## src/rtl/mem_io_responder.sv

```systemverilog
// Memory/IO responder for the multicycle processor bus: word RAM plus
// memory-mapped LED, HEX, switch, button-status and cycle-counter registers.
// Every edge accepts one request; read data appears one cycle later.
module mem_io_responder #(
    parameter int unsigned RAM_AW          = 5,
    parameter int unsigned DEBOUNCE_CYCLES = 16
) (
    input  logic        Clock,
    input  logic        Resetn,
    input  logic [15:0] Address,
    input  logic [15:0] WriteData,
    input  logic        Write,
    output logic [15:0] ReadData,
    input  logic [15:0] SW_in,
    input  logic        Btn_in,
    output logic [15:0] LED_out,
    output logic [15:0] HEX_out,
    output logic        AddrError
);

    localparam int unsigned DW        = 16;
    localparam int unsigned RAM_WORDS = 2 ** RAM_AW;
    localparam int unsigned DBW       = $clog2(DEBOUNCE_CYCLES + 1);

    localparam logic [3:0] SEL_RAM  = 4'h0;
    localparam logic [3:0] SEL_LED  = 4'h1;
    localparam logic [3:0] SEL_HEX  = 4'h2;
    localparam logic [3:0] SEL_SW   = 4'h3;
    localparam logic [3:0] SEL_STAT = 4'h4;
    localparam logic [3:0] SEL_CNT  = 4'h5;

    // Storage and registers
    logic [DW-1:0]     mem_q [RAM_WORDS];
    logic [DW-1:0]     rdata_q, rdata_d;
    logic [DW-1:0]     led_q, led_d;
    logic [DW-1:0]     hex_q, hex_d;
    logic              aerr_q, aerr_d;
    logic [DW-1:0]     cnt_q, cnt_d;
    logic [DW-1:0]     sw_s1_q, sw_s2_q;
    logic              btn_s1_q, btn_s2_q;
    logic              btn_stable_q, btn_stable_d;
    logic [DBW-1:0]    deb_q, deb_d;
    logic              flag_q, flag_d;

    logic [3:0]        sel_c;
    logic [RAM_AW-1:0] widx_c;
    logic              ram_we_c;
    logic              press_c;
    logic              unused_addr_c;

    assign sel_c         = Address[15:12];
    assign widx_c        = Address[RAM_AW-1:0];
    // Upper RAM offset bits alias onto the same word
    assign unused_addr_c = ^Address[11:RAM_AW];
    // RAM is not reset, so gate writes explicitly while reset is held
    assign ram_we_c      = Write && Resetn && (sel_c == SEL_RAM);

    // RAM write port (contents are not reset)
    always_ff @(posedge Clock) begin
        if (ram_we_c) begin
            mem_q[widx_c] <= WriteData;
        end
    end

    // Next-state: read mux, register writes, debounce, flag, counter
    always_comb begin
        rdata_d      = '0;
        led_d        = led_q;
        hex_d        = hex_q;
        aerr_d       = 1'b0;
        cnt_d        = cnt_q + DW'(1);
        btn_stable_d = btn_stable_q;
        deb_d        = '0;
        press_c      = 1'b0;
        flag_d       = flag_q;

        // Read returns pre-edge contents, regardless of Write
        case (sel_c)
            SEL_RAM:  rdata_d = mem_q[widx_c];
            SEL_LED:  rdata_d = led_q;
            SEL_HEX:  rdata_d = hex_q;
            SEL_SW:   rdata_d = sw_s2_q;
            SEL_STAT: rdata_d = {15'h0000, flag_q};
            SEL_CNT:  rdata_d = cnt_q;
            default: begin
                rdata_d = '0;
                aerr_d  = 1'b1;
            end
        endcase

        if (Write) begin
            case (sel_c)
                SEL_LED: led_d = WriteData;
                SEL_HEX: hex_d = WriteData;
                SEL_CNT: cnt_d = WriteData;
                default: ;
            endcase
        end

        // Stable state changes only after a full run of differing edges
        if (btn_s2_q != btn_stable_q) begin
            if (deb_q == DBW'(DEBOUNCE_CYCLES - 1)) begin
                btn_stable_d = btn_s2_q;
                deb_d        = '0;
                press_c      = ~btn_s2_q;
            end else begin
                deb_d = deb_q + DBW'(1);
            end
        end

        // A press on the same edge as a clearing read keeps the flag set
        if (press_c) begin
            flag_d = 1'b1;
        end else if (!Write && (sel_c == SEL_STAT)) begin
            flag_d = 1'b0;
        end
    end

    // Register update with asynchronous reset
    always_ff @(posedge Clock or negedge Resetn) begin
        if (!Resetn) begin
            rdata_q      <= '0;
            led_q        <= '0;
            hex_q        <= '0;
            aerr_q       <= 1'b0;
            cnt_q        <= '0;
            sw_s1_q      <= '0;
            sw_s2_q      <= '0;
            btn_s1_q     <= 1'b1;
            btn_s2_q     <= 1'b1;
            btn_stable_q <= 1'b1;
            deb_q        <= '0;
            flag_q       <= 1'b0;
        end else begin
            rdata_q      <= rdata_d;
            led_q        <= led_d;
            hex_q        <= hex_d;
            aerr_q       <= aerr_d;
            cnt_q        <= cnt_d;
            sw_s1_q      <= SW_in;
            sw_s2_q      <= sw_s1_q;
            btn_s1_q     <= Btn_in;
            btn_s2_q     <= btn_s1_q;
            btn_stable_q <= btn_stable_d;
            deb_q        <= deb_d;
            flag_q       <= flag_d;
        end
    end

    assign ReadData  = rdata_q;
    assign LED_out   = led_q;
    assign HEX_out   = hex_q;
    assign AddrError = aerr_q;

endmodule

```

## config.mk

```make
export PLATFORM = asap7
export DESIGN_NAME = mem_io_responder
export DESIGN_NICKNAME = d
export VERILOG_FILES = /design/src/rtl/mem_io_responder.sv
export SDC_FILE = /design/constraint.sdc
export NUM_CORES = 1
export LEC_CHECK = 0
export ABC_AREA = 1
export BUFFER_PORTS_ARGS = -buffer_cell BUFx2_ASAP7_75t_R
export CORE_MARGIN = 0.75
export CORE_UTILIZATION = 56
export CORNER = TC
export DETAILED_ROUTE_END_ITERATION = 16
export GPL_TIMING_DRIVEN = 0
export PLACE_DENSITY_LB_ADDON = 0.05
export SETUP_SLACK_MARGIN = 30.0
export SYNTH_ARGS = -nofsm -noshare
export SYNTH_HDL_FRONTEND = slang
export SYNTH_SLANG_ARGS = --single-unit
```

## constraint.sdc

```tcl
# times in ps, capacitances in fF
create_clock -name Clock -period 310 [get_ports Clock]
set_clock_uncertainty 20 [all_clocks]
set_input_delay 31 -clock Clock [delete_from_list [all_inputs] [get_ports Clock]]
set_output_delay 31 -clock Clock [all_outputs]
set_load 5 [all_outputs]
```

==> reports/results.txt, run 1 <==
CP Capture Type: register
synth cell count leaders: NOR2x1, AO21x1, NAND3x1
worst rel slew slack: 47.3%
main area contributors after synthesis: DFFHQNx1, NAND3x1, NOR2x1
status: complete, no violations
drt total wl: 17.2 mm
Die X: 33.1 um
Max FO, Critical Path: 6
final setup fails: 0
RSZ-0062 raised after global routing: false
First-pass DRT Iterations: 5
Ant. Diodes: 0
Max-cap violations: 0
number of port buffers: 74
1st-iter DRT viols: 637
Ports: 101
R2R depth: 6
FFs w/ async S/R, synth: 17.2%
Overflow after GRT: 0
Routed wire per std cell: 3.67 um
post-DP HPWL: 12.1 mm
Core Area: 988 sq um
crit path time final: 271 ps
Tcrit/Tclk final: 87.3%
Critical Path RT: 371 ps
CTS root buf: BUFx8
Yosys reg bits: 618
pin count of the biggest net entering global routing: 47
vias in the first global route: 32800
FMAX: 3700 MHz
Power per Cell Area: 9140 nW/um^2
Mapped Cells: 3976
startpoint class of the critical path: register
TritonCTS clock tree: done
HP Class: in -> async
CTS Sinks: 618
post-synth top area share: 26.8%
Slew Viols, Final: 0
area grow syn2layout: 8.67%
Final Hold Viols: 0
Worst-Skew Late Latency: 103 ps
Vias: 38900
sequential area share after synthesis: 34.0%
crit path kind: reg -> reg
RD Place Congestion: 0.641
global-route wire length before repair: 23.3 mm
Cell Rows: 116
reg-to-reg setup timing slack: 39 ps
Max Buffers Root-to-Sink: 3
Pleak: 549 nW
starting density of the core: 56.5%
overall routing resource usage: 18.7%
via/cell ratio: 8.29
Mapped Area: 558 sq um
CP arrival: 332 ps
FF-to-FF End: cnt_q[13]
Worst VDD drop: 6.43 mV
slew at the pin closest to its max-slew limit: 169 ps
cell taking the most area after synthesis: DFFHQNx1
die area: 1090 sq um
fill count: 5272
cell with the most instances after synthesis: NOR2x1
chip height: 33.1 um
antenna-violating nets left: 0
Worst R2R Start: cnt_q[0]
cts bufs inserted: 37
final core utilization: 61.4%
Total Nets Final: 4426
Clock H-tree levels: 2
ys flop type: DFFHQNx1
layout cell share with drive strength beyond 1: 24.0%
Post-route DRC: 0
clock-pin slew on the worst setup and hold paths: 19 ps
yosys warns: 1
Synth Area per Inst: 0.140 sq um
count of unique library cells instantiated by Yosys: 35
setup TNS: 0 ps
## metal layers
| layer | up-vias | GRT usage (%) | wire [um] |
|---|---|---|---|
| M4 | 292 | 6.33 | 2120 |
| M1 | 13700 | - | - |
| M6 | 2 | 0 | 10 |
| M5 | 8 | 3.65 | 500 |
| M2 | 22200 | 43.5 | 6250 |
| M3 | 2692 | 37.8 | 8350 |
| M7 | - | 0 | 1 |
## placed cells by master, fill, tap and decap left out, types with 2 or more instances in the layout
| cell type | netlist | routed |
|---|---|---|
| AOI21x1 | 132 | 132 |
| NOR2x1 | 617 | 616 |
| INVx3 | 1 | 3 |
| INVx1 | 116 | 116 |
| NAND3x1 | 513 | 513 |
| BUFx12f | 56 | 56 |
| DFFASRHQNx1 | 106 | 106 |
| BUFx8 | 0 | 7 |
| AO21x1 | 551 | 551 |
| BUFx5 | 25 | 25 |
| NAND2x2 | 281 | 282 |
| BUFx10 | 0 | 7 |
| OR3x1 | 9 | 9 |
| AND2x2 | 10 | 10 |
| AO21x2 | 6 | 6 |
| XOR2x2 | 3 | 3 |
| TIEHIx1 | 1 | 106 |
| INVx5 | 1 | 4 |
| INVx2 | 10 | 10 |
| BUFx4 | 19 | 19 |
| DFFHQNx1 | 512 | 512 |
| AO22x1 | 12 | 12 |
| BUFx2 | 90 | 341 |
| NAND2x1 | 331 | 330 |
| OAI21x1 | 278 | 278 |
| BUFx16f | 0 | 35 |
| BUFx4f | 39 | 44 |
| BUFx6f | 33 | 33 |
| BUFx24 | 0 | 3 |
| OA21x2 | 5 | 5 |
| AND3x1 | 45 | 44 |
| NOR2x2 | 1 | 2 |
| AND4x1 | 17 | 17 |
| BUFx3 | 151 | 155 |
## cells by family (layout without fill, tap and decap cells)
family / count (synthesis) / count (layout) / share of synthesized area (%)
buffers and inverters: 541 / 860 / 9.77
other: 1 / 106 / 0.00784
AND/OR/NAND/NOR: 1825 / 1825 / 38.3
AO/OA/AOI/OAI: 987 / 987 / 17.8
flip-flops: 618 / 618 / 34.0
XOR/XNOR: 4 / 4 / 0.115
## worst max path at each step
stage,startpoint,end,slack [ps],depth (start not counted)
after detailed placement,Resetn,mem_q[18][1],-41,8
final,cnt_q[0],cnt_q[13],39,6
after CTS,LED_out[11],LED_out[11],34,2
after floorplan,cnt_q[0],cnt_q[8],36,6
after global placement,Resetn,mem_q[18][4],-188,7
after global routing,LED_out[8],LED_out[8],30,2
## report_power, final
group	internal [mW]	leakage [nW]	switching [mW]
sequential	2.44	127	0.0746
clock	1.04	24.4	0.903
combinational	0.356	398	0.724
total	3.83	549	1.70
## final cells by class
type                    count  area, sq um  share of cell area [%]
clock inverters             7        0.714                   0.118
flip-flops and latches    618          189                    31.3
plain buffers             413         48.7                    8.03
multi-input cells        2816          314                    51.8
inverters                 128         5.83                   0.962
well taps                 291         8.49                    1.40
repair buffers            254         19.2                    3.17
clock buffers              58         15.2                    2.51
tie cells                 106         4.64                   0.765
## worst max-delay path, cell delays in order (launching register included)
cell         delay [ps]
DFFASRHQNx1          73
NOR2x2               25
AND3x2               43
INVx1                20
OR3x1                35
AND2x2               23
OAI21x1              11
## flip-flops by register name, indices dropped and copies added (netlist names), 5 cells and up
register / flops
ReadData: 16
HEX_out: 16
deb_q: 5
LED_out: 16
sw_s1_q: 16
cnt_q: 16
mem_q: 512
sw_s2_q: 16
## repair_timing
item | CTS | global route
hold buffers | 175 | 1
gates resized for setup | 3 | 1
pin swaps | 0 | 0
cloned | 0 | 0
endpoints found under the hold margin | 302 | 1
setup endpoints to repair | 5 | 1
setup buffers | 2 | 0
## stage by stage
stage | power [mW] | setup WS (ps) | hold WS (ps) | cells | instance area (sq um)
floorplan | 3.37 | 36.0 | -15.7 | 4081 | 562
global placement | 3.60 | -188 | 16.4 | 4446 | 576
detailed placement | 3.60 | -41.2 | 16.5 | 4448 | 577
CTS | 5.52 | 33.6 | 0.600 | 4690 | 606
global route | 5.62 | 29.6 | 0.848 | 4691 | 606
finish | 5.54 | 39.5 | 9.21 | 4691 | 606
Power figures use the tool's default switching activity.
==> inputs of run 2 (changes only) <==
--- a/config.mk
+++ b/config.mk
@@ -5,9 +5,9 @@
 export SDC_FILE = /design/constraint.sdc
 export NUM_CORES = 1
 export LEC_CHECK = 0
-export ABC_AREA = 1
+export ABC_AREA = 0
 export BUFFER_PORTS_ARGS = -buffer_cell BUFx2_ASAP7_75t_R
-export CORE_MARGIN = 0.75
+export CORE_MARGIN = 1
 export CORE_UTILIZATION = 56
 export CORNER = TC
 export DETAILED_ROUTE_END_ITERATION = 16
==> run 2 against run 1 <==
Against the previous run: the flow now finishes with violations (negative setup slack); first-iteration DRC count grew 27%; core utilization grew 4.7 points; sequential share of layout area grew 8.5 points; cell count decreased by 20%; wire length shrank 17%; clock power shrank 4%; sequential cell count unchanged; power decreased by 6.2%; sequential power is essentially flat; register-to-register slack lost 58 ps; non-clock buffer count down 146.
==> reports/results.txt, run 2 <==
status: complete, but fails checks
failing checks: negative setup slack
slew at the pin closest to its max-slew limit: 96.4 ps (-72.2 ps)
Critical Path RT: 363 ps (-8 ps)
die area: 840 sq um (-23%)
Ant. Diodes: 0 (unchanged)
Tcrit/Tclk final: 106% (+19 points)
Yosys reg bits: 618 (unchanged)
worst hold margin: 3.46 ps (-5.75 ps)
RD Place Congestion: 0.701 (+9.4%)
Non-Filler Instances: 3758 (-20%)
post-synth top area share: 36.6% (+9.9 points)
M3 WL: 6.59 mm (-21%)
ys flop type: DFFHQNx1
Ports: 101 (unchanged)
adder-cell share of the synthesized area: 0% (unchanged)
reg-to-reg setup timing slack: -18 ps (-58 ps)
cell with the most instances after synthesis: NAND2x1
most frequent cells in the layout: DFFHQNx1, NAND2x1, BUFx2
switch share: 27.4% (-3.4 points)
pin count of the biggest net entering global routing: 45 (-4.3%)
largest family of logic cells by synthesized area: simple AND/OR/NAND/NOR gates
FFs w/ async S/R, synth: 17.2% (unchanged)
area grow syn2layout: 16.8%
CTS root buf: BUFx8
1st-iter DRT viols: 810 (+27%)
setup ws final: -18.4 ps (-57.9 ps)
Worst VDD drop: 7.91 mV (+23%)
clock share of power: 36.0% (+0.9 points)
Clock H-tree levels: 2 (unchanged)
Vias: 32000 (-18%)
final setup fails: 4 (+4)
TritonCTS clock tree: done
placed cell areas: 446 sq um (-23%)
number of port buffers: 89 (+20%)
startpoint class of the critical path: register
RSZ-0062 raised after global routing: true
CP arrival: 382 ps (+50 ps)
Slew Viols, Final: 0 (unchanged)
global-route wire length before repair: 19.1 mm (-18%)
Max-cap violations: 0 (unchanged)
most common cell after layout, fill and taps aside: DFFHQNx1
Cell Rows: 99 (-15%)
HP Class: in -> async
Worst-Skew Late Latency: 100 ps (-3 ps)
Combinational Power Share: 15.1% (-4.4 points)
Core Area: 720 sq um (-27%)
synth cell count leaders: NAND2x1, DFFHQNx1, AO21x1
Mapped Cells: 3065 (-23%)
cts bufs inserted: 35 (-5.4%)
dpl ws: -89.8 ps (-48.5 ps)
vias in the first global route: 27300 (-17%)
XOR/XNOR Fraction of Synth Area: 0.275% (+0.16 points)
cell taking the most area after synthesis: DFFHQNx1
cell internal pwr: 3.77 mW (-1.6%)
yosys warns: 1 (unchanged)
Overflow after GRT: 0 (unchanged)
FMAX: 3050 MHz (-18%)
largest register by flop count: mem_q
Routed wire per std cell: 3.79 um (+3.1%)
Max Buffers Root-to-Sink: 3 (unchanged)
Synth Area per Inst: 0.133 sq um (-5.2%)
drt total wl: 14.2 mm (-17%)
Post-route DRC: 0 (unchanged)
starting density of the core: 56.6% (+0.11 points)
antenna-violating nets left: 0 (unchanged)
max reg flops: 512 (unchanged)
layout cell share with drive strength beyond 1: 39.1% (+15 points)
Mapped Area: 408 sq um (-27%)
main area contributors after synthesis: DFFHQNx1, NAND2x1, DFFASRHQNx1
worst rel slew slack: 69.9% (+23 points)
final core utilization: 66.1% (+4.7 points)
chip height: 29.0 um (-12%)
Total Nets Final: 3535 (-20%)
count of unique library cells instantiated by Yosys: 31 (-11%)
overall routing resource usage: 19.8% (+1.1 points)
clock-pin slew on the worst setup and hold paths: 19 ps (about the same)
net load switching power: 1.42 mW (-16%)
M4 WL post-DR: 2.34 mm (+10%)
CTS Sinks: 618 (unchanged)
post-DP HPWL: 10.1 mm (-17%)
fill count: 3555 (-33%)
crit path from: cnt_q[1]
Final Hold Viols: 0 (unchanged)
sequential share of power: 48.9% (+3.5 points)
Max FO, Critical Path: 4 (-2)
sequential area share after synthesis: 46.5% (+13 points)
First-pass DRT Iterations: 4 (-1)
crit path time final: 328 ps (+57.9 ps)
M2 wire length: 4.30 mm (-31%)
crit path kind: reg -> reg
CP Capture Type: register
Cells after DPL: 3509 (-21%)
Die X: 29.0 um (-12%)
via/cell ratio: 8.51 (+2.7%)
post-route design area: 476 sq um (-21%)
Worst R2R Start: cnt_q[1]
simple-gate share of the synthesized area: 24.5% (-14 points)
Pleak: 481 nW (-12%)
post-synthesis compound-gate area fraction: 21.0% (+3.2 points)
Power per Cell Area: 10900 nW/um^2 (+19%)
[run 2: timing repair]
item | in CTS | in global routing
hold buffers | 164 | 0
setup buffers | 11 | 10
resized for setup | 9 | 8
endpoints found under the hold margin | 301 | 0
setup endpoints to repair | 167 | 22
pin swaps | 9 | 8
[run 2: cell type report]
| class | count | area, sq um | share of cell area (%) |
|---|---|---|---|
| buffer | 245 | 29.0 | 6.09 |
| clock buffer | 54 | 14.3 | 3.00 |
| clock inverter | 10 | 1.50 | 0.315 |
| inverter | 252 | 11.1 | 2.32 |
| multi-input combinational | 1949 | 198 | 41.5 |
| sequential | 618 | 189 | 39.8 |
| tap | 248 | 7.23 | 1.52 |
| tie | 106 | 4.64 | 0.974 |
| timing repair buffer | 276 | 21.2 | 4.45 |
[run 2: layer usage]
metal	track usage (%)	part of all wire [%]	up-vias
M7	0.380	0.22	-
M4	8.68	16	456
M1	-	-	10800
M6	0.133	0.36	4
M2	41.8	30	17500
M5	8.07	6.5	29
M3	38.9	46	3143
[run 2: stage by stage]
step	setup TNS, ps	power [mW]
detailed placement	-31552	3.30
finish	-27.0	5.20
global placement	-115139	3.29
floorplan	-64.2	3.10
CTS	-20.6	5.15
global route	-48.0	5.26
[run 2: cell families (layout without fill, tap and decap cells)]
logic type / count (synthesis) / in the layout
and+or+nand+nor: 1115 / 1115
DFF: 618 / 618
other: 1 / 106
AOI/OAI and AO/OA: 827 / 827
xor gates and xnor gates: 7 / 7
buffers and inverters: 497 / 837
[run 2: power groups by stage]
stage	sequential (mW)	combinational (mW)	clock, mW
after floorplan	2.60	0.494	0
after global placement	2.62	0.663	0
after detailed placement	2.63	0.671	0
after CTS	2.54	0.751	1.85
after global routing	2.54	0.797	1.92
final	2.54	0.783	1.87
[run 2: final timing paths]
path                                end  cells after the start
hold reg to reg              sw_s2_q[1]                      1
setup reg to reg              cnt_q[15]                      6
hold / removal               sw_s2_q[2]                      6
setup / recovery              cnt_q[15]                      6
max in group asynchronous  btn_stable_q                      8
min in group Clock          mem_q[9][4]                      4
[run 2: worst max-delay path, stage by stage, from the launching register on]
cell         delay, ps
DFFASRHQNx1         62
OR5x1               65
OR4x1               49
OR4x1               41
XOR2x2              35
AND2x2              19
AO21x1              15
==> inputs of run 3 (changes only) <==
==> constraint.sdc (replaced) <==
# times in ps, capacitances in fF
create_clock -name Clock -period 270 [get_ports Clock]
set_clock_uncertainty 20 [all_clocks]
set_input_delay 27 -clock Clock [delete_from_list [all_inputs] [get_ports Clock]]
set_output_delay 27 -clock Clock [all_outputs]
set_load 5 [all_outputs]
==> run 3 against run 2 <==
Against the previous run: the flow still finishes with violations (negative setup slack); wire length increased by 7.4%; core utilization increased by 8.4 points; cell count up 8.0%.
==> reports/results.txt, run 3 (synthesis results as in run 2) <==
Slew Viols, Final: 0 (unchanged)
CP arrival: 390 ps (+8 ps)
setup TNS: -12355 ps (-12328 ps)
Ant. Diodes: 0 (unchanged)
Total Nets Final: 3834 (+8.5%)
crit path kind: reg -> reg
overall routing resource usage: 21.2% (+1.4 points)
final setup fails: 538 (+534)
Core Area: 720 sq um (unchanged)
net load switching power: 1.71 mW (+20%)
failing checks: negative setup slack
crit path time final: 331 ps (+2.27 ps)
status: complete, but fails checks
worst rel slew slack: 66.7% (-3.1 points)
cell internal pwr: 4.46 mW (+18%)
pin count of the biggest net entering global routing: 43 (-4.4%)
Max-cap violations: 0 (unchanged)
cts bufs inserted: 35 (unchanged)
Worst-Skew Late Latency: 101 ps (about the same)
switch share: 27.7% (+0.28 points)
global-route wire length before repair: 20.4 mm (+6.7%)
Final Hold Viols: 0 (unchanged)
total design power: 6.16 mW (+19%)
Tcrit/Tclk final: 122% (+17 points)
area grow syn2layout: 31.6%
chip height: 29.0 um (unchanged)
starting density of the core: 56.6% (unchanged)
layout cell share with drive strength beyond 1: 50.9% (+12 points)
most frequent cells in the layout: DFFHQNx1, NAND2x1, NAND2x2, AO21x1, BUFx2
drt total wl: 15.3 mm (+7.4%)
max reg flops: 512 (unchanged)
Ports: 101 (unchanged)
via/cell ratio: 8.50 (about the same)
HP Class: in -> reg
Cell Rows: 99 (unchanged)
RSZ-0062 raised after global routing: true
CP Capture Type: register
Critical Path RT: 329 ps (-34 ps)
startpoint class of the critical path: register
setup ws final: -60.7 ps (-42.3 ps)
post-DP HPWL: 10.2 mm (+1.1%)
Post-route DRC: 0 (unchanged)
antenna-violating nets left: 0 (unchanged)
1st-iter DRT viols: 909 (+12%)
Combinational Power Share: 17.7% (+2.6 points)
number of port buffers: 89 (unchanged)
Max FO, Critical Path: 5 (+1)
Die X: 29.0 um (unchanged)
FMAX: 3020 MHz (-0.69%)
largest register by flop count: mem_q
RD Place Congestion: 0.694 (-1.0%)
Max Buffers Root-to-Sink: 3 (unchanged)
sequential share of power: 47.2% (-1.7 points)
First-pass DRT Iterations: 4 (unchanged)
most common cell after layout, fill and taps aside: DFFHQNx1
M3 WL: 7.12 mm (+8.0%)
slew at the pin closest to its max-slew limit: 106 ps (+9.98 ps)
Power per Cell Area: 11500 nW/um^2 (+5.3%)
vias in the first global route: 29100 (+6.6%)
TritonCTS clock tree: done
Routed wire per std cell: 3.77 um (-0.48%)
M2 wire length: 4.29 mm (-0.16%)
CTS Sinks: 618 (unchanged)
Clock H-tree levels: 2 (unchanged)
M4 WL post-DR: 2.69 mm (+15%)
Overflow after GRT: 0 (unchanged)
die area: 840 sq um (unchanged)
clock-pin slew on the worst setup and hold paths: 17 ps (-2 ps)
CTS root buf: BUFx8
Vias: 34500 (+7.9%)
Worst VDD drop: 7.41 mV (-6.3%)
Pleak: 617 nW (+28%)
clock share of power: 35.1% (-0.9 points)
run 3: cell types whose count changed in the layout (fill, tap and decap cells not counted), sizes merged:
| cell | change |
|---|---|
| BUF | +298 |
| CKINVDC | +1 |
run 3: per-layer routing:
metal,share of wire (%),vias up,global-route usage [%]
M1,-,11400,-
M2,28,18600,42.9
M3,47,3695,42.0
M4,18,608,10.8
M5,6.6,94,7.98
M6,0.86,6,1.03
M7,0.29,-,0.807
run 3: timing repair:
item	CTS	global route
resized for setup	378	164
pin swaps	62	33
hold buffers	183	3
setup buffers	169	65
cloned	64	0
hold endpoints to repair	539	9
setup endpoints to repair	590	596
run 3: critical path: stages, from the launching register on:
cell and delay [ps]:
DFFASRHQNx1 64, OR5x1 66, OR4x1 48, OR4x1 41
XOR2x2 36, AND2x2 19, AO21x1 16
run 3: final cells by class:
class,count,area (sq um)
buffer,245,35.7
multi-input combinational,1949,214
timing repair buffer,575,58.3
clock buffer,53,14.3
clock inverter,11,1.84
tie,106,4.64
sequential,618,190
fill,3162,184
inverter,252,11.2
tap,248,7.23
run 3: final timing paths:
kind | from | endpoint | slack (ps) | depth (start not counted)
max in group asynchronous | Resetn | deb_q[0] | 157 | 9
max reg2reg | cnt_q[3] | cnt_q[15] | -61 | 6
min | WriteData[2] | mem_q[17][2] | 3 | 4
min in group asynchronous | Resetn | cnt_q[2] | 9 | 7
max | cnt_q[3] | cnt_q[15] | -61 | 6
min reg2reg | sw_s1_q[9] | sw_s2_q[9] | 24 | 1
run 3: power groups by stage:
stage	Clock [mW]	Sequential, mW	Combinational [mW]
finish	2.17	2.91	1.09
CTS	2.14	2.91	1.01
global route	2.21	2.91	1.10
floorplan	0	2.99	0.595
global placement	0	3.02	0.792
detailed placement	0	3.02	0.803
run 3: per-stage QoR:
stage / worst slack (ps) / cell area [sq um] / hold slack (ps) / util, % / instances
floorplan: -68.1 / 440 / -19.7 / - / 3170
global placement: -309 / 454 / 12.4 / 63.0 / 3507
detailed placement: -189 / 455 / 12.5 / 63.1 / 3509
CTS: -52.4 / 521 / 0.0917 / 72.4 / 3989
global route: -64.8 / 536 / 1.75 / 74.5 / 4057
finish: -60.7 / 536 / 3.30 / 74.5 / 4057
